<file path="src/rtl/hack_rom_loader.sv">
// rtl/hack_rom_loader.sv - boot sequencer that streams a checksummed image into the HACK ROM
// Frame: SYNC, CNT_HI, CNT_LO, CNT x (hi, lo), SUM_HI, SUM_LO; the CPU stays held until the sum matches.
module hack_rom_loader #(
  parameter int          MAX_WORDS = 16384,
  parameter int          TIMEOUT   = 1000000,
  parameter logic [7:0]  SYNC_BYTE = 8'hA5
) (
  input  logic        clk,
  input  logic        rst,
  input  logic [7:0]  in_data,
  input  logic        in_valid,
  output logic        in_ready,
  output logic        rom_load,
  output logic [14:0] rom_addr,
  output logic [15:0] rom_data,
  output logic        cpu_hold,
  output logic        done,
  output logic        error
);

  localparam int          TW       = $clog2(TIMEOUT + 1);
  localparam logic [TW-1:0] TMO_LAST = TW'(TIMEOUT - 1);
  localparam logic [16:0] MAX_W    = 17'(MAX_WORDS);

  typedef enum logic [3:0] {
    ST_IDLE, ST_CNT_HI, ST_CNT_LO, ST_DAT_HI, ST_DAT_LO,
    ST_WRITE, ST_SUM_HI, ST_SUM_LO, ST_DONE, ST_ERROR
  } state_t;

  state_t        state_q, state_d;
  logic          in_ready_q, rom_load_q, cpu_hold_q, done_q, error_q;
  logic [14:0]   addr_q;
  logic [15:0]   data_q;
  logic [15:0]   sum_q;
  logic [15:0]   rem_q;
  logic [7:0]    hi_q;
  logic [TW-1:0] tmo_q;

  logic        xfer, is_sync, active;
  logic [15:0] rx_word;

  always_comb begin
    xfer    = in_valid & in_ready_q;
    is_sync = (in_data == SYNC_BYTE);
    rx_word = {hi_q, in_data};
    active  = (state_q == ST_CNT_HI) || (state_q == ST_CNT_LO) ||
              (state_q == ST_DAT_HI) || (state_q == ST_DAT_LO) ||
              (state_q == ST_SUM_HI) || (state_q == ST_SUM_LO);
    state_d = state_q;
    case (state_q)
      ST_IDLE, ST_DONE, ST_ERROR: if (xfer && is_sync) state_d = ST_CNT_HI;
      ST_CNT_HI: if (xfer) state_d = ST_CNT_LO;
      ST_CNT_LO: if (xfer) begin
        if (rx_word[15] || ({1'b0, rx_word} > MAX_W)) state_d = ST_ERROR;
        else if (rx_word == 16'd0)                     state_d = ST_SUM_HI;
        else                                           state_d = ST_DAT_HI;
      end
      ST_DAT_HI: if (xfer) state_d = ST_DAT_LO;
      ST_DAT_LO: if (xfer) state_d = ST_WRITE;
      ST_WRITE:  state_d = (rem_q == 16'd1) ? ST_SUM_HI : ST_DAT_HI;
      ST_SUM_HI: if (xfer) state_d = ST_SUM_LO;
      ST_SUM_LO: if (xfer) state_d = (rx_word == sum_q) ? ST_DONE : ST_ERROR;
      default:   state_d = ST_IDLE;
    endcase
    // An idle stream mid-frame aborts the load; a byte on the same edge wins.
    if (active && !xfer && (tmo_q == TMO_LAST)) state_d = ST_ERROR;
  end

  always_ff @(posedge clk) begin
    if (rst) begin
      state_q    <= ST_IDLE;
      in_ready_q <= 1'b1;
      rom_load_q <= 1'b0;
      cpu_hold_q <= 1'b1;
      done_q     <= 1'b0;
      error_q    <= 1'b0;
      addr_q     <= '0;
      data_q     <= '0;
      sum_q      <= '0;
      rem_q      <= '0;
      hi_q       <= '0;
      tmo_q      <= '0;
    end else begin
      state_q    <= state_d;
      in_ready_q <= (state_d != ST_WRITE);
      rom_load_q <= (state_d == ST_WRITE);
      done_q     <= (state_d == ST_DONE);
      error_q    <= (state_d == ST_ERROR);
      // Release lags DONE by one cycle; a restart re-asserts hold on the same edge.
      cpu_hold_q <= !((state_q == ST_DONE) && (state_d == ST_DONE));
      tmo_q      <= (active && !xfer) ? tmo_q + TW'(1) : '0;
      case (state_q)
        ST_IDLE, ST_DONE, ST_ERROR: if (state_d == ST_CNT_HI) begin
          addr_q <= '0;
          sum_q  <= '0;
        end
        ST_CNT_HI, ST_DAT_HI, ST_SUM_HI: if (xfer) hi_q <= in_data;
        ST_CNT_LO: if (xfer) rem_q <= rx_word;
        ST_DAT_LO: if (xfer) data_q <= rx_word;
        ST_WRITE: begin
          sum_q  <= sum_q + data_q;
          rem_q  <= rem_q - 16'd1;
          addr_q <= addr_q + 15'd1;
        end
        default: ;
      endcase
    end
  end

  assign in_ready = in_ready_q;
  assign rom_load = rom_load_q;
  assign rom_addr = addr_q;
  assign rom_data = data_q;
  assign cpu_hold = cpu_hold_q;
  assign done     = done_q;
  assign error    = error_q;

endmodule

</file>
<file path="config.mk">
export PLATFORM = ihp-sg13g2
export DESIGN_NAME = hack_rom_loader
export DESIGN_NICKNAME = d
export VERILOG_FILES = /design/src/rtl/hack_rom_loader.sv
export SDC_FILE = /design/constraint.sdc
export NUM_CORES = 1
export LEC_CHECK = 0
export BUFFER_PORTS_ARGS = -buffer_cell sg13g2_buf_2
export CAP_MARGIN = 5
export CORE_ASPECT_RATIO = 1.25
export CORE_UTILIZATION = 30
export CTS_BUF_LIST = sg13g2_buf_4 sg13g2_buf_8
export CTS_CLUSTER_DIAMETER = 120
export CTS_CLUSTER_SIZE = 5
export DETAILED_ROUTE_END_ITERATION = 12
export PLACE_DENSITY_LB_ADDON = 0.25
export SKIP_LAST_GASP = 1
export SLEW_MARGIN = 20
export SYNTH_ARGS = -nofsm -noshare
export SYNTH_HDL_FRONTEND = slang
export SYNTH_SLANG_ARGS = --single-unit
</file>
<file path="constraint.sdc">
create_clock -name clk -period 4.7 [get_ports clk]
set_clock_uncertainty 0.05 [all_clocks]
set_input_delay 0.235 -clock clk [delete_from_list [all_inputs] [get_ports clk]]
set_output_delay 0.235 -clock clk [all_outputs]
set_load 0.01 [all_outputs]
</file>
=== Yosys cells after proc, flatten, opt, wreduce, memory -nomap -nowiden ===
Cells that the tools add are included.

* Bits in registers: 100
* Latch bits: 0
* Memory bits (writable): 0
* ROM bits: 0
* Input bits: 11
* Output and inout port bits: 36
* Logic and storage cells: 81
* Memories kept: 0

* Add/subtract/negate cells: 4
* Multipliers: 0
* Divide/modulo/power cells: 0
* $lt $le $gt $ge: 1
* Equal/unequal tests: 20
* Shift-type cells: 0
* Muxes and demuxes: 19
* Bitwise gates (word level): 2
* Reductions and logical operators: 23

{| class="wikitable"
|+ Operators by type and width
! kind !! number
|-
| 16-bit case mux with 2 select lines || 2
|-
| 4-bit 2-to-1 mux || 9
|-
| 16-bit 2-to-1 mux || 2
|-
| 4-bit case mux with 8 select lines || 1
|-
| 15-bit case mux with 2 select lines || 1
|-
| 20-bit by 1-bit adder with 20-bit output, second input constant || 1
|-
| 20-bit == test, second input constant || 1
|-
| 4-bit by 3-bit == test with 1-bit output, second input constant || 5
|-
| 16-bit adder || 1
|-
| 16-bit by 1-bit == test with 1-bit output, second input constant || 1
|-
| 16-bit == test || 1
|-
| 4-bit == test, second input constant || 4
|-
| 16-bit by 15-bit greater-than comparator with 1-bit output, second input constant || 1
|-
| 16-bit zero test || 1
|-
| 16-bit by 1-bit subtractor with 16-bit output, second input constant || 1
|-
| 15-bit by 1-bit adder with 15-bit output, second input constant || 1
|-
| 15-bit 2-to-1 mux || 1
|-
| 4-bit by 1-bit == test with 1-bit output, second input constant || 2
|-
| 4-bit by 2-bit == test with 1-bit output, second input constant || 2
|-
| 8-bit == test, second input constant || 1
|-
| 2-bit AND reduction || 4
|-
| 1-bit logical OR || 6
|-
| 3-bit 2-to-1 mux || 2
|-
| 3-bit OR reduction || 2
|-
| other kinds (10) || 16
|}

=== Depth between registers and ports, before layout ===
Gate-level depths: netlist of run 1.

* Depth after elaboration: 12
* Gate-level depth with buffers: 14

=== Least setup slack after synthesis of run 1 ===
No wires, ideal clock.

* Path kind: register to register
* Start point: register addr_q[0] (netlist: rom_addr[0])
* End point: register addr_q[14] (netlist: rom_addr[14])
* Setup time: 0.124 ns
* Arrival: 1.622 ns
* Setup slack: 2.903 ns
* Stages on the path, launching flop included: 13
* Buffers on the path: 2
* Period minus slack after synthesis: 1.797 ns
* Cell sequence: dfrbpq_1 -> and3_1 -> buf_4 -> and3_2 -> and2_2 -> and2_2 -> buf_8 -> and4_2 -> and2_2 -> and3_2 -> nand3_1 -> or2_1 -> a21oi_2

* Cells in the longest elaborated chain, start to end: 2

{| class="wikitable"
|+ Ends and longest elaborated chain
! element !! line !! text
|-
| start: declaration || 32 || <nowiki>logic [14:0] addr_q;</nowiki>
|-
| start signal: assignment || 103 || <nowiki>addr_q <= addr_q + 15'd1;</nowiki>
|-
| 15-bit by 1-bit adder with 15-bit output || 103 ||
|-
| 15-bit case mux with 2 select lines || 92 || <nowiki>case (state_q)</nowiki>
|}

No other way between the ends.
A chain may end at the register's enable or synchronous reset.

=== Final worst setup path of run 1 ===
* Start point: register sum_q[4]
* End point: register sum_q[3]

* Cells in the longest elaborated chain, start to end: 8

{| class="wikitable"
|+ Ends and longest elaborated chain
! element !! line !! text
|-
| start: declaration || 34 || <nowiki>logic [15:0] sum_q;</nowiki>
|-
| start signal: assignment || 101 || <nowiki>sum_q <= sum_q + data_q;</nowiki>
|-
| 16-bit == test || 62 || <nowiki>ST_SUM_LO: if (xfer) state_d = (rx_word == sum_q) ? ST_DONE : ST_ERROR;</nowiki>
|-
| 1-bit 2-to-1 mux || 62 ||
|-
| 4-bit 2-to-1 mux || 62 ||
|-
| 4-bit case mux with 8 select lines || 50 || <nowiki>case (state_q)</nowiki>
|-
| 4-bit 2-to-1 mux || 66 || <nowiki>if (active && !xfer && (tmo_q == TMO_LAST)) state_d = ST_ERROR;</nowiki>
|-
| 4-bit by 1-bit == test with 1-bit output || 93 || <nowiki>ST_IDLE, ST_DONE, ST_ERROR: if (state_d == ST_CNT_HI) begin</nowiki>
|-
| 2-bit != test (no line) || n/a ||
|-
| 2-bit AND reduction (no line) || n/a ||
|}

No other way between the ends.

==> out/qor.txt, run 1 <==
POWER AND IR DROP
--------------------------------------------------------------------------------------------------------
Clock share of power ......................................................................        0.297
Power density over cell area ..............................................................   136 nW/µm²
Proportion of total power due to net switching ............................................        0.149
Switching Power ...........................................................................       250 µW
Pleak .....................................................................................      1520 nW
Internal power ............................................................................      1.43 mW
Comb pwr share ............................................................................        0.018
Sequential cell fraction of total power ...................................................        0.684
Highest ir drop seen on vdd ...............................................................      1280 µV

FLOORPLANNING
--------------------------------------------------------------------------------------------------------
Tap Cells .................................................................................            0
Die Footprint .............................................................................   51,600 µm²
Die Ht ....................................................................................       250 µm
Top-Level Pins ............................................................................           47
Row count .................................................................................           56
Overall die width .........................................................................       207 µm
Initial standard-cell utilization of the core .............................................        0.305
Core Box Area .............................................................................   36,300 µm²

PLACED DESIGN
--------------------------------------------------------------------------------------------------------
Placed Instance Area ......................................................................   11,900 µm²
Final weighted congestion in routability-driven placement .................................        0.457
DP Cell Count .............................................................................          866
DPL Wire Length ...........................................................................    16,500 µm
IO Port Bufs ..............................................................................           46
Worst setup slack before clock tree synthesis .............................................      2.22 ns

STA
--------------------------------------------------------------------------------------------------------
Unrepaired setup endpoints after global routing ...........................................        false
Number of max-slew violations in the final report .........................................            0
Total Neg Setup Slack .....................................................................         0 ns
Slack of the critical path ................................................................      2.38 ns
Clock period minus final worst setup slack ................................................      2.32 ns
Final setup violation count ...............................................................            0
Max transition margin .....................................................................        0.816
Final worst hold slack ....................................................................     0.163 ns
Slew of the pin with the lowest slew margin ...............................................     0.462 ns
Max-fanout violation count ................................................................            1
F_max .....................................................................................    0.430 GHz
Final cycle utilization of the critical path ..............................................        0.494
Final hold violation count ................................................................            0

YOSYS
--------------------------------------------------------------------------------------------------------
Dominant combinational cell family by area after synthesis ................................ simple AND/OR/NAND/NOR gates
Average cell area after synthesis .........................................................     14.8 µm²
Post-synthesis xor/xnor area fraction .....................................................       0.0696
Portion of synthesized cell area occupied by the leading cell type ........................        0.443
Simple-gate portion of the synthesized area ...............................................        0.272
Post-Synthesis Cells ......................................................................          746
Synthesized cell area .....................................................................   11,100 µm²
Multiplexer fraction of the synthesized cell area .........................................      0.00164
Synth area leaders ........................................................................ dfrbpq_1 (44%), nor2_1 (6.4%), a21oi_1 (5.2%), nand2_1 (4.9%), o21ai_1 (4.7%)
Number of flip-flops and latches in the synthesized netlist ...............................          100
Most used DFF post-synth ..................................................................     dfrbpq_1
Top-count cell post-synth .................................................................     dfrbpq_1
Seq/Total Area, Yosys .....................................................................        0.443
Number of distinct standard cells referenced by the synthesized netlist ...................           37
Post-synthesis compound-gate area fraction ................................................        0.147
Ys Warns ..................................................................................            1
Biggest area consumer among synthesized cells .............................................     dfrbpq_1
Most common library cells after synthesis ................................................. dfrbpq_1 (100), nor2_1 (98), nand2_1 (74)

GRT
--------------------------------------------------------------------------------------------------------
Largest net degree at the start of global routing .........................................           17
Aggregate global-route resource usage .....................................................       0.0571
Global-route wire length before repair ....................................................    33,900 µm
Number of global-route vias before repair .................................................        5,347
Antenna violations before repair ..........................................................            0
Leftover overflow at the end of global routing ............................................            0

SETUP PATH
--------------------------------------------------------------------------------------------------------
Data required time at the worst endpoint ..................................................      4.76 ns
Critical path launch point type ...........................................................    flip-flop
Minimum setup slack among reg-to-reg paths ................................................      2.38 ns
Data arrival time at the worst-slack endpoint .............................................      2.38 ns
Capturing element of the worst setup path ................................................. sum_q[3]$_SDFFE_PP0P_
Worst-path fanout max .....................................................................            7
Family with the most delay on the worst path .............................................. simple AND/OR/NAND/NOR gates
Worst R2R Path Depth ......................................................................           10
Cells along the critical path ............................................................. xor2_1, nor4_1, and4_1, nand4_1, a221oi_1, nor2_1, nor2_1, buf_1, nor2_1, nor3_1
Reg-to-Reg Start .......................................................................... sum_q[4]$_SDFFE_PP0P_
CP endpoint kind ..........................................................................    flip-flop
Worst path depth ..........................................................................           10
Crit-path slowest cell ....................................................................     a221oi_1
Crit-path most repeated cell ..............................................................       nor2_1
Maximum single-stage delay on the critical path ...........................................      0.40 ns
Critical path start-end classification .................................................... flip-flop to flip-flop
Terminus of the critical flop-to-flop path ................................................ sum_q[3]$_SDFFE_PP0P_
Start point of the critical path .......................................................... sum_q[4]$_SDFFE_PP0P_
Critical path buffer and inverter count ...................................................            1

CTS
--------------------------------------------------------------------------------------------------------
Maximum level of the CTS H-tree ...........................................................            4
Post-CTS clock slew at the launch and capture registers of the worst setup and hold paths .      0.03 ns
Inserted Clock Buffers ....................................................................           17
Setup Fix Bufs, Post-CTS ..................................................................            0
Clock sink count ..........................................................................          100
TritonCTS clock tree ......................................................................        built
CTS Buffer Depth ..........................................................................            2
Cts repair resizes ........................................................................            0
Root cell of the clock tree ...............................................................        buf_8
Latest clock arrival within the worst-skew pair ...........................................      0.24 ns
Hold buffers post-CTS .....................................................................            0

RUN STATUS
--------------------------------------------------------------------------------------------------------
Violated checks ........................................................................... max-fanout violations
Status .................................................................................... finished, violations left

CELLS AND AREA
--------------------------------------------------------------------------------------------------------
Count of placed standard cells in the final layout, fillers left out ......................          895
Footprint of the multi-input gates ........................................................     5420 µm²
Footprint of the flip-flops and latches ...................................................     4900 µm²
Final non-filler cell area ................................................................   12,300 µm²
Number of inserted filler cells in the final layout .......................................        2,439
Synthesis-to-finish area growth ...........................................................        11.7%
Share of post-route cells with drive strength above 1 .....................................       0.0849
Antenna Cells .............................................................................            0
Number of nets at the end of the flow .....................................................          896

MIN PATH
--------------------------------------------------------------------------------------------------------
Number of instances on the worst hold path ................................................            3
Worst hold path startpoint ................................................................   in_data[1]
Class of the most critical hold timing path ............................................... input port to flip-flop

DETAILED ROUTING
--------------------------------------------------------------------------------------------------------
Avg WL per Cell ...........................................................................      23.8 µm
Number of design rule violations left after detail routing ................................            0
Antenna violation net count after detailed routing ........................................            0
Total wire length .........................................................................    21,300 µm
Total iterations of the first detailed-routing run ........................................            4
Via-to-Cell Ratio .........................................................................         5.85
Overall via count from detail_route .......................................................        5,232
DRT iter0 DRCs ............................................................................          289

FLOW RUN
--------------------------------------------------------------------------------------------------------
Max Cap Violations ........................................................................            0

-- layout make-up --
| cell class | instances | area share |
|---|---|---|
| Clock buffer | 17 | 0.0325 |
| Sequential cell | 100 | 0.397 |
| Multi-Input combinational cell | 559 | 0.439 |
| Tie cell | 100 | 0.0588 |
| Inverter | 17 | 0.00750 |
| Timing Repair Buffer | 90 | 0.0597 |
| Clock inverter | 12 | 0.00529 |
-- metal layers --
| metal | wire, µm | GRT usage | vias up | part of all wire |
|---|---|---|---|---|
| Metal1 | - | - | 2803 | - |
| Metal2 | 11600 | 0.144 | 2344 | 0.55 |
| Metal3 | 9000 | 0.0890 | 81 | 0.42 |
| Metal4 | 637 | 0.000768 | 4 | 0.030 |
| Metal5 | 8 | 0 | - | 0.00038 |
-- flip-flops by register name, summed over array words and instances, names as in the netlist --
signal    cells
cpu_hold      1
done          1
error         1
hi_q          8
in_ready      1
rem_q        16
rom_addr     15
rom_data     16
rom_load      1
state_q       4
sum_q        16
tmo_q        20
-- power groups by stage --
stage                     clock [mW]  combinational, mW  sequential (mW)
after CTS                      0.519             0.0304             1.15
after global routing           0.548             0.0358             1.15
final                          0.499             0.0309             1.15
after global placement             0             0.0303             1.16
after floorplan                    0             0.0195             1.16
after detailed placement           0             0.0303             1.16
-- kinds of logic after synthesis --
| logic type | after synthesis |
|---|---|
| AO/OA/AOI/OAI | 163 |
| XOR/XNOR | 53 |
| buffers and inverters | 86 |
| flip-flops | 100 |
| multiplexers | 1 |
| other | 1 |
| AND/OR/NAND/NOR | 342 |
-- placed cells by master, fill, tap and decap left out, types with 16 or more instances in the layout --
| master | instances |
|---|---|
| nor3_1 | 17 |
| o21ai_1 | 57 |
| a21oi_1 | 63 |
| tiehi | 100 |
| nand3_1 | 18 |
| or2_1 | 16 |
| and2_1 | 17 |
| nor2b_1 | 17 |
| xnor2_1 | 19 |
| buf_1 | 44 |
| a22oi_1 | 19 |
| dfrbpq_1 | 100 |
| buf_2 | 46 |
| buf_8 | 17 |
| xor2_1 | 34 |
| nand2b_1 | 18 |
| nor2_1 | 98 |
| nand2_1 | 74 |
| inv_1 | 29 |
-- worst min-delay path, delay by kind of cell --
family / cells / cell delay (ns)
AO/OA/AOI/OAI: 1 / 0.05
AND/OR/NAND/NOR: 1 / 0.04
buffers and inverters: 1 / 0.09
-- how the worst min path moves through the flow --
stage,end
after CTS,rom_data[1]$_SDFFE_PP0P_
after global routing,rom_data[1]$_SDFFE_PP0P_
after global placement,rem_q[4]$_SDFFE_PP0P_
after floorplan,rem_q[10]$_SDFFE_PP0P_
after detailed placement,rem_q[4]$_SDFFE_PP0P_
final,rom_data[1]$_SDFFE_PP0P_
-- through the flow --
stage	utilization	power, mW
after global routing	0.340	1.73
after global placement	0.327	1.19
final	0.340	1.68
after floorplan	-	1.18
after CTS	0.340	1.70
after detailed placement	0.327	1.19
Note: power is estimated with default switching activity, not from simulation.
==> run 2, diff against run 1 <==
==> constraint.sdc (replaced) <==
create_clock -name clk -period 1.9 [get_ports clk]
set_clock_uncertainty 0.05 [all_clocks]
set_input_delay 0.095 -clock clk [delete_from_list [all_inputs] [get_ports clk]]
set_output_delay 0.095 -clock clk [all_outputs]
set_load 0.01 [all_outputs]
==> run 2 against run 1 <==
The run still ends with max-fanout violations unresolved. First-iteration DRC count shrank 4.8%. Flip-flop and latch count unchanged. Fmax increased by 32%. Final cell count up 5.7%. Core utilization is 1.4 points higher. Die area did not move. Clock-buffer cell count unchanged. Sequential share of layout area is 1.5 points lower. Total power increased by 150%. Via count increased by 1.8%.
==> out/qor.txt, run 2 (synthesis results as in run 1) <==
CELLS AND AREA
--------------------------------------------------------------------------------------------------------
Register ranked first by flip-flop count ..................................................        tmo_q
Share of post-route cells with drive strength above 1 .....................................        0.117   +0.0324
Antenna Cells .............................................................................            0   unchanged
Footprint of the multi-input gates ........................................................     5480 µm²   +1.1%
Number of inserted filler cells in the final layout .......................................        2,469   +1.2%
Footprint of the flip-flops and latches ...................................................     4920 µm²   +0.37%
Highest-count cells in the layout ignoring fill and taps .................................. tiehi (100), nor2_1 (96), dfrbpq_1 (90)
Most common library cell in the layout ignoring fill and taps .............................        tiehi
Flip-flop count of the largest register, all copies and words added .......................           20   unchanged
Number of nets at the end of the flow .....................................................          947   +5.7%
Synthesis-to-finish area growth ...........................................................        16.4%

SETUP PATH
--------------------------------------------------------------------------------------------------------
Critical path buffer and inverter count ...................................................            0   -1
Worst-path fanout max .....................................................................            5   -2
Data required time at the worst endpoint ..................................................      1.96 ns   -2.80 ns
Critical path start-end classification .................................................... flip-flop to flip-flop
Crit-path slowest cell ....................................................................       and4_2
Family with the most delay on the worst path .............................................. simple AND/OR/NAND/NOR gates
Cells along the critical path ............................................................. and3_2, and3_2, and2_2, and2_2, and4_2, and2_2, and3_2, nand3_1, or2_1, a21oi_2
Data arrival time at the worst-slack endpoint .............................................      1.82 ns   -0.56 ns
CP endpoint kind ..........................................................................    flip-flop
Critical path launch point type ...........................................................    flip-flop
Maximum single-stage delay on the critical path ...........................................      0.21 ns   -0.19 ns

PLACED DESIGN
--------------------------------------------------------------------------------------------------------
DPL Wire Length ...........................................................................    17,200 µm   +4.5%
IO Port Bufs ..............................................................................           46   unchanged
Final weighted congestion in routability-driven placement .................................        0.450   -1.7%
Worst setup slack before clock tree synthesis .............................................   -0.0780 ns   -2.30 ns

STA
--------------------------------------------------------------------------------------------------------
Number of max-slew violations in the final report .........................................            0   unchanged
Slew of the pin with the lowest slew margin ...............................................     0.295 ns   -0.167 ns
Final worst hold slack ....................................................................    0.0387 ns   -0.124 ns
Final hold violation count ................................................................            0   unchanged
Final cycle utilization of the critical path ..............................................        0.927   +0.433
F_max .....................................................................................    0.568 GHz   +32%
Final setup violation count ...............................................................            0   unchanged
Slack of the critical path ................................................................     0.139 ns   -2.24 ns
Max transition margin .....................................................................        0.882   +0.0667
Unrepaired setup endpoints after global routing ...........................................         true
Max-fanout violation count ................................................................            1   unchanged
Clock period minus final worst setup slack ................................................      1.76 ns   -0.562 ns

MIN PATH
--------------------------------------------------------------------------------------------------------
Class of the most critical hold timing path ............................................... input port to flip-flop

DETAILED ROUTING
--------------------------------------------------------------------------------------------------------
Total iterations of the first detailed-routing run ........................................            4   unchanged
Antenna violation net count after detailed routing ........................................            0   unchanged
Overall via count from detail_route .......................................................        5,328   +1.8%
Avg WL per Cell ...........................................................................      23.8 µm   about the same
Via-to-Cell Ratio .........................................................................         5.63   -3.7%
Total wire length .........................................................................    22,500 µm   +5.7%
DRT iter0 DRCs ............................................................................          275   -4.8%
Number of design rule violations left after detail routing ................................            0   unchanged

FLOORPLANNING
--------------------------------------------------------------------------------------------------------
Top-Level Pins ............................................................................           47   unchanged
Initial standard-cell utilization of the core .............................................        0.305   unchanged
Die Footprint .............................................................................   51,600 µm²   unchanged
Overall die width .........................................................................       207 µm   unchanged
Core Box Area .............................................................................   36,300 µm²   unchanged
Row count .................................................................................           56   unchanged
Die Ht ....................................................................................       250 µm   unchanged
Tap Cells .................................................................................            0   unchanged

GRT
--------------------------------------------------------------------------------------------------------
Aggregate global-route resource usage .....................................................       0.0589   +0.00178
Global-route wire length before repair ....................................................    35,000 µm   +3.1%
Largest net degree at the start of global routing .........................................           17   unchanged
Number of global-route vias before repair .................................................        5,409   +1.2%
Antenna violations before repair ..........................................................            0   unchanged
Leftover overflow at the end of global routing ............................................            0   unchanged

CTS
--------------------------------------------------------------------------------------------------------
Latest clock arrival within the worst-skew pair ...........................................      0.24 ns   about the same
CTS Buffer Depth ..........................................................................            2   unchanged
Root cell of the clock tree ...............................................................        buf_8
TritonCTS clock tree ......................................................................        built
Post-CTS clock slew at the launch and capture registers of the worst setup and hold paths .      0.03 ns   about the same
Hold buffers post-CTS .....................................................................            0   unchanged
Maximum level of the CTS H-tree ...........................................................            4   unchanged
Inserted Clock Buffers ....................................................................           17   unchanged
Clock sink count ..........................................................................          100   unchanged

POWER AND IR DROP
--------------------------------------------------------------------------------------------------------
Highest ir drop seen on vdd ...............................................................      9850 µV   +670%
Pleak .....................................................................................      1490 nW   -2.3%
Power density over cell area ..............................................................   324 nW/µm²   +140%

FLOW RUN
--------------------------------------------------------------------------------------------------------
Max Cap Violations ........................................................................            0   unchanged

RUN STATUS
--------------------------------------------------------------------------------------------------------
Violated checks ........................................................................... max-fanout violations
Status .................................................................................... finished, violations left

==> run 2: changes by cell type in the layout (fill, tap and decap cells not counted), sizes merged <==
cell	change
buf	+51
==> run 2: area by class of cell <==
cell class                 instances  share of cell area
tie                              100              0.0564
inverter                          17             0.00720
clock inverter                    12             0.00508
timing repair buffer             141              0.0916
clock buffer                      17              0.0312
sequential                       100               0.382
multi-input combinational        559               0.426
==> run 2: where the power goes <==
part           switching [mW]  internal [mW]
combinational          0.0636         0.0188
clock                   0.565          0.672
sequential           0.000180           2.84
==> run 2: worst paths after layout <==
kind / cells past startpoint / endpoint / slack, ns / startpoint
worst max-delay path: 10 / rom_addr[14]$_SDFFE_PP0P_ / 0.14 / rom_addr[2]$_SDFFE_PP0P_
worst min-delay path: 3 / rom_data[4]$_SDFFE_PP0P_ / 0.04 / in_data[4]
worst max register to register: 10 / rom_addr[14]$_SDFFE_PP0P_ / 0.14 / rom_addr[2]$_SDFFE_PP0P_
worst min register to register: 2 / rem_q[4]$_SDFFE_PP0P_ / 0.25 / rem_q[4]$_SDFFE_PP0P_
==> run 2: per-layer routing <==
metal	routed length, µm	global-route usage	part of all wire	up-vias
Metal2	12700	0.152	0.56	2342
Metal4	577	0.0000853	0.026	0
Metal1	-	-	-	2906
Metal5	0	0	0	-
Metal3	9230	0.0894	0.41	80
==> run 2: repair_timing <==
item	4_1_cts	5_1_grt
pin swaps	0	13
resized for setup	1	24
setup buffers	0	14
endpoints found under the hold margin	0	0
endpoints found under the setup margin	1	27
==> run 2: tightest hold or removal path: stages <==
cell and delay, ns:
buf_2 0.10, nand2_1 0.05, a21oi_1 0.05
==> run 2: per-stage QoR <==
stage | total power [mW] | area [µm²] | instances | utilization | setup TNS, ns
3_3_place_gp | 2.95 | 12200 | 903 | 0.336 | -0.589
2_1_floorplan | 2.92 | 11800 | 845 | - | 0
3_5_place_dp | 2.95 | 12200 | 903 | 0.336 | -0.738
5_1_grt | 4.28 | 12900 | 946 | 0.355 | -0.0359
4_1_cts | 4.20 | 12700 | 932 | 0.349 | 0
6_report | 4.16 | 12900 | 946 | 0.355 | 0
==> run 3, diff against run 2 <==
==> constraint.sdc (replaced) <==
create_clock -name clk -period 2.15 [get_ports clk]
set_clock_uncertainty 0.05 [all_clocks]
set_input_delay 0.1075 -clock clk [delete_from_list [all_inputs] [get_ports clk]]
set_output_delay 0.1075 -clock clk [all_outputs]
set_load 0.01 [all_outputs]
==> run 3 against run 2 <==
The run still ends with max-fanout violations unresolved. Clock-buffer cell count unchanged. Sequential share of layout area up 1.1 points. Total power down 12%. Critical path depth unchanged. Register-to-register slack better by 0.11 ns. Final cell count down 3.8%. Flip-flop and latch count unchanged. Wire length down 3.7%. First-iteration DRC count up 9.5%. Core utilization down 1.1 points. Final area down 3.1%. Global-route usage about the same. Critical endpoint unchanged. Highest routed layer unchanged.
==> out/qor.txt, run 3 (synthesis results as in run 1) <==
RUN STATUS
--------------------------------------------------------------------------------------------------------
Status .................................................................................... finished, violations left
Violated checks ........................................................................... max-fanout violations

FLOORPLANNING
--------------------------------------------------------------------------------------------------------
Top-Level Pins ............................................................................           47   unchanged
Die Footprint .............................................................................   51,600 µm²   unchanged
Initial standard-cell utilization of the core .............................................        0.305   unchanged
Die Ht ....................................................................................       250 µm   unchanged
Tap Cells .................................................................................            0   unchanged
Core Box Area .............................................................................   36,300 µm²   unchanged
Row count .................................................................................           56   unchanged
Overall die width .........................................................................       207 µm   unchanged

SETUP PATH
--------------------------------------------------------------------------------------------------------
Cells along the critical path ............................................................. and3_1, and3_2, and2_2, and2_2, and4_2, and2_2, and3_2, nand3_1, or2_1, a21oi_2
Worst R2R Path Depth ......................................................................           10   unchanged
Maximum single-stage delay on the critical path ...........................................      0.24 ns   +0.03 ns
Worst-path fanout max .....................................................................            6   +1
Data required time at the worst endpoint ..................................................      2.21 ns   +0.25 ns
Crit-path most repeated cell ..............................................................       and2_2
Data arrival time at the worst-slack endpoint .............................................      1.97 ns   +0.15 ns
Reg-to-Reg Start .......................................................................... rom_addr[0]$_SDFFE_PP0P_
Minimum setup slack among reg-to-reg paths ................................................      0.25 ns   +0.11 ns
Terminus of the critical flop-to-flop path ................................................ rom_addr[14]$_SDFFE_PP0P_
Crit-path slowest cell ....................................................................     dfrbpq_1
Critical path start-end classification .................................................... flip-flop to flip-flop
Critical path launch point type ...........................................................    flip-flop
CP endpoint kind ..........................................................................    flip-flop

CTS
--------------------------------------------------------------------------------------------------------
TritonCTS clock tree ......................................................................        built
Maximum level of the CTS H-tree ...........................................................            4   unchanged
Latest clock arrival within the worst-skew pair ...........................................      0.24 ns   about the same
Inserted Clock Buffers ....................................................................           17   unchanged
Clock sink count ..........................................................................          100   unchanged
Post-CTS clock slew at the launch and capture registers of the worst setup and hold paths .      0.04 ns   about the same
CTS Buffer Depth ..........................................................................            2   unchanged
Hold buffers post-CTS .....................................................................            0   unchanged
Setup Fix Bufs, Post-CTS ..................................................................            0   unchanged
Root cell of the clock tree ...............................................................        buf_8
Cts repair resizes ........................................................................            0   -1

MIN PATH
--------------------------------------------------------------------------------------------------------
Capture endpoint of the worst hold path ................................................... hi_q[1]$_SDFFE_PP0P_
Class of the most critical hold timing path ............................................... input port to flip-flop
Number of instances on the worst hold path ................................................            3   unchanged
Worst hold path startpoint ................................................................   in_data[1]

DETAILED ROUTING
--------------------------------------------------------------------------------------------------------
Avg WL per Cell ...........................................................................      23.8 µm   +0.13%
Total wire length .........................................................................    21,600 µm   -3.7%
DRT iter0 DRCs ............................................................................          301   +9.5%
Antenna violation net count after detailed routing ........................................            0   unchanged
Number of design rule violations left after detail routing ................................            0   unchanged
Total iterations of the first detailed-routing run ........................................            4   unchanged
Overall via count from detail_route .......................................................        5,197   -2.5%
Via-to-Cell Ratio .........................................................................         5.71   +1.4%

STA
--------------------------------------------------------------------------------------------------------
Unrepaired setup endpoints after global routing ...........................................        false
Max transition margin .....................................................................        0.802   -0.0804
Final setup violation count ...............................................................            0   unchanged
F_max .....................................................................................    0.525 GHz   -7.6%
Max-fanout violation count ................................................................            1   unchanged
Final cycle utilization of the critical path ..............................................        0.886   -0.0409
Final hold violation count ................................................................            0   unchanged
Slack of the critical path ................................................................     0.245 ns   +0.106 ns
Total Neg Setup Slack .....................................................................         0 ns   unchanged
Slew of the pin with the lowest slew margin ...............................................     0.497 ns   +0.202 ns
Clock period minus final worst setup slack ................................................      1.90 ns   +0.144 ns
Number of max-slew violations in the final report .........................................            0   unchanged

CELLS AND AREA
--------------------------------------------------------------------------------------------------------
Share of the core filled with cells .......................................................        0.344   -0.0110
Register ranked first by flip-flop count ..................................................        tmo_q
Synthesis-to-finish area growth ...........................................................        12.8%
Footprint of the multi-input gates ........................................................     5420 µm²   -1.1%
Number of nets at the end of the flow .....................................................          911   -3.8%
Flip-flop count of the largest register, all copies and words added .......................           20   unchanged
Highest-count cells in the layout ignoring fill and taps .................................. dfrbpq_1 (100), tiehi (100), nor2_1 (98)
Share of post-route cells with drive strength above 1 .....................................       0.0890   -0.0283
Antenna Cells .............................................................................            0   unchanged
Footprint of the flip-flops and latches ...................................................     4900 µm²   -0.37%
Number of inserted filler cells in the final layout .......................................        2,457   -0.49%

GRT
--------------------------------------------------------------------------------------------------------
Number of global-route vias before repair .................................................        5,266   -2.6%
Aggregate global-route resource usage .....................................................       0.0585   -0.000435
Largest net degree at the start of global routing .........................................           17   unchanged
Antenna violations before repair ..........................................................            0   unchanged
Leftover overflow at the end of global routing ............................................            0   unchanged
Global-route wire length before repair ....................................................    34,600 µm   -1.0%

PLACED DESIGN
--------------------------------------------------------------------------------------------------------
DPL Wire Length ...........................................................................    16,900 µm   -2.0%
Worst setup slack before clock tree synthesis .............................................     0.203 ns   +0.281 ns
IO Port Bufs ..............................................................................           46   unchanged
Final weighted congestion in routability-driven placement .................................        0.450   +0.20%

POWER AND IR DROP
--------------------------------------------------------------------------------------------------------
Highest ir drop seen on vdd ...............................................................      3960 µV   -60%
Pleak .....................................................................................      1510 nW   +1.8%
Power density over cell area ..............................................................   293 nW/µm²   -9.3%

FLOW RUN
--------------------------------------------------------------------------------------------------------
Max Cap Violations ........................................................................            0   unchanged

## run 3: per-layer routing
metal,wire [µm],part of all wire,GRT usage,vias up
Metal1,-,-,-,2833
Metal2,11900,0.55,0.151,2284
Metal3,9110,0.42,0.0872,80
Metal4,661,0.031,0.00188,0
Metal5,0,0,0,-
## run 3: through the flow
step           total power [mW]  hold slack, ns  cells  instance area (µm²)
2_1_floorplan              2.58           0.163    845                11800
3_3_place_gp               2.61           0.244    879                12000
3_5_place_dp               2.60           0.251    879                12000
4_1_cts                    3.69          0.0274    908                12400
5_1_grt                    3.78          0.0230    910                12500
6_report                   3.66          0.0445    910                12500
## run 3: layout make-up
type                    instances  share of cell area
multi-input cells             559               0.435
flip-flops and latches        100               0.393
repair buffers                105              0.0686
tie cells                     100              0.0582
clock buffers                  17              0.0322
inverters                      17             0.00743
clock inverters                12             0.00524
## run 3: critical path: cells and delay by family, from the launching register on
| family | cells | cell delay [ns] |
|---|---|---|
| AND/OR/NAND/NOR | 9 | 1.43 |
| flip-flops | 1 | 0.24 |
| AO/OA/AOI/OAI | 1 | 0.07 |
## run 3: how the worst max path moves through the flow
stage          cells after the start                   endpoint                     start
6_report                          10  rom_addr[14]$_SDFFE_PP0P_  rom_addr[0]$_SDFFE_PP0P_
5_1_grt                           13     sum_q[13]$_SDFFE_PP0P_  rom_data[1]$_SDFFE_PP0P_
4_1_cts                           12     sum_q[13]$_SDFFE_PP0P_  rom_data[1]$_SDFFE_PP0P_
3_5_place_dp                      13      sum_q[7]$_SDFFE_PP0P_                in_data[3]
3_3_place_gp                      12     sum_q[13]$_SDFFE_PP0P_  rom_data[1]$_SDFFE_PP0P_
2_1_floorplan                     12  rom_addr[14]$_SDFFE_PP0P_  rom_addr[0]$_SDFFE_PP0P_
## run 3: power breakdown
group	internal, mW	switching, mW
Combinational	0.0149	0.0546
Sequential	2.51	0.000191
Clock	0.593	0.482
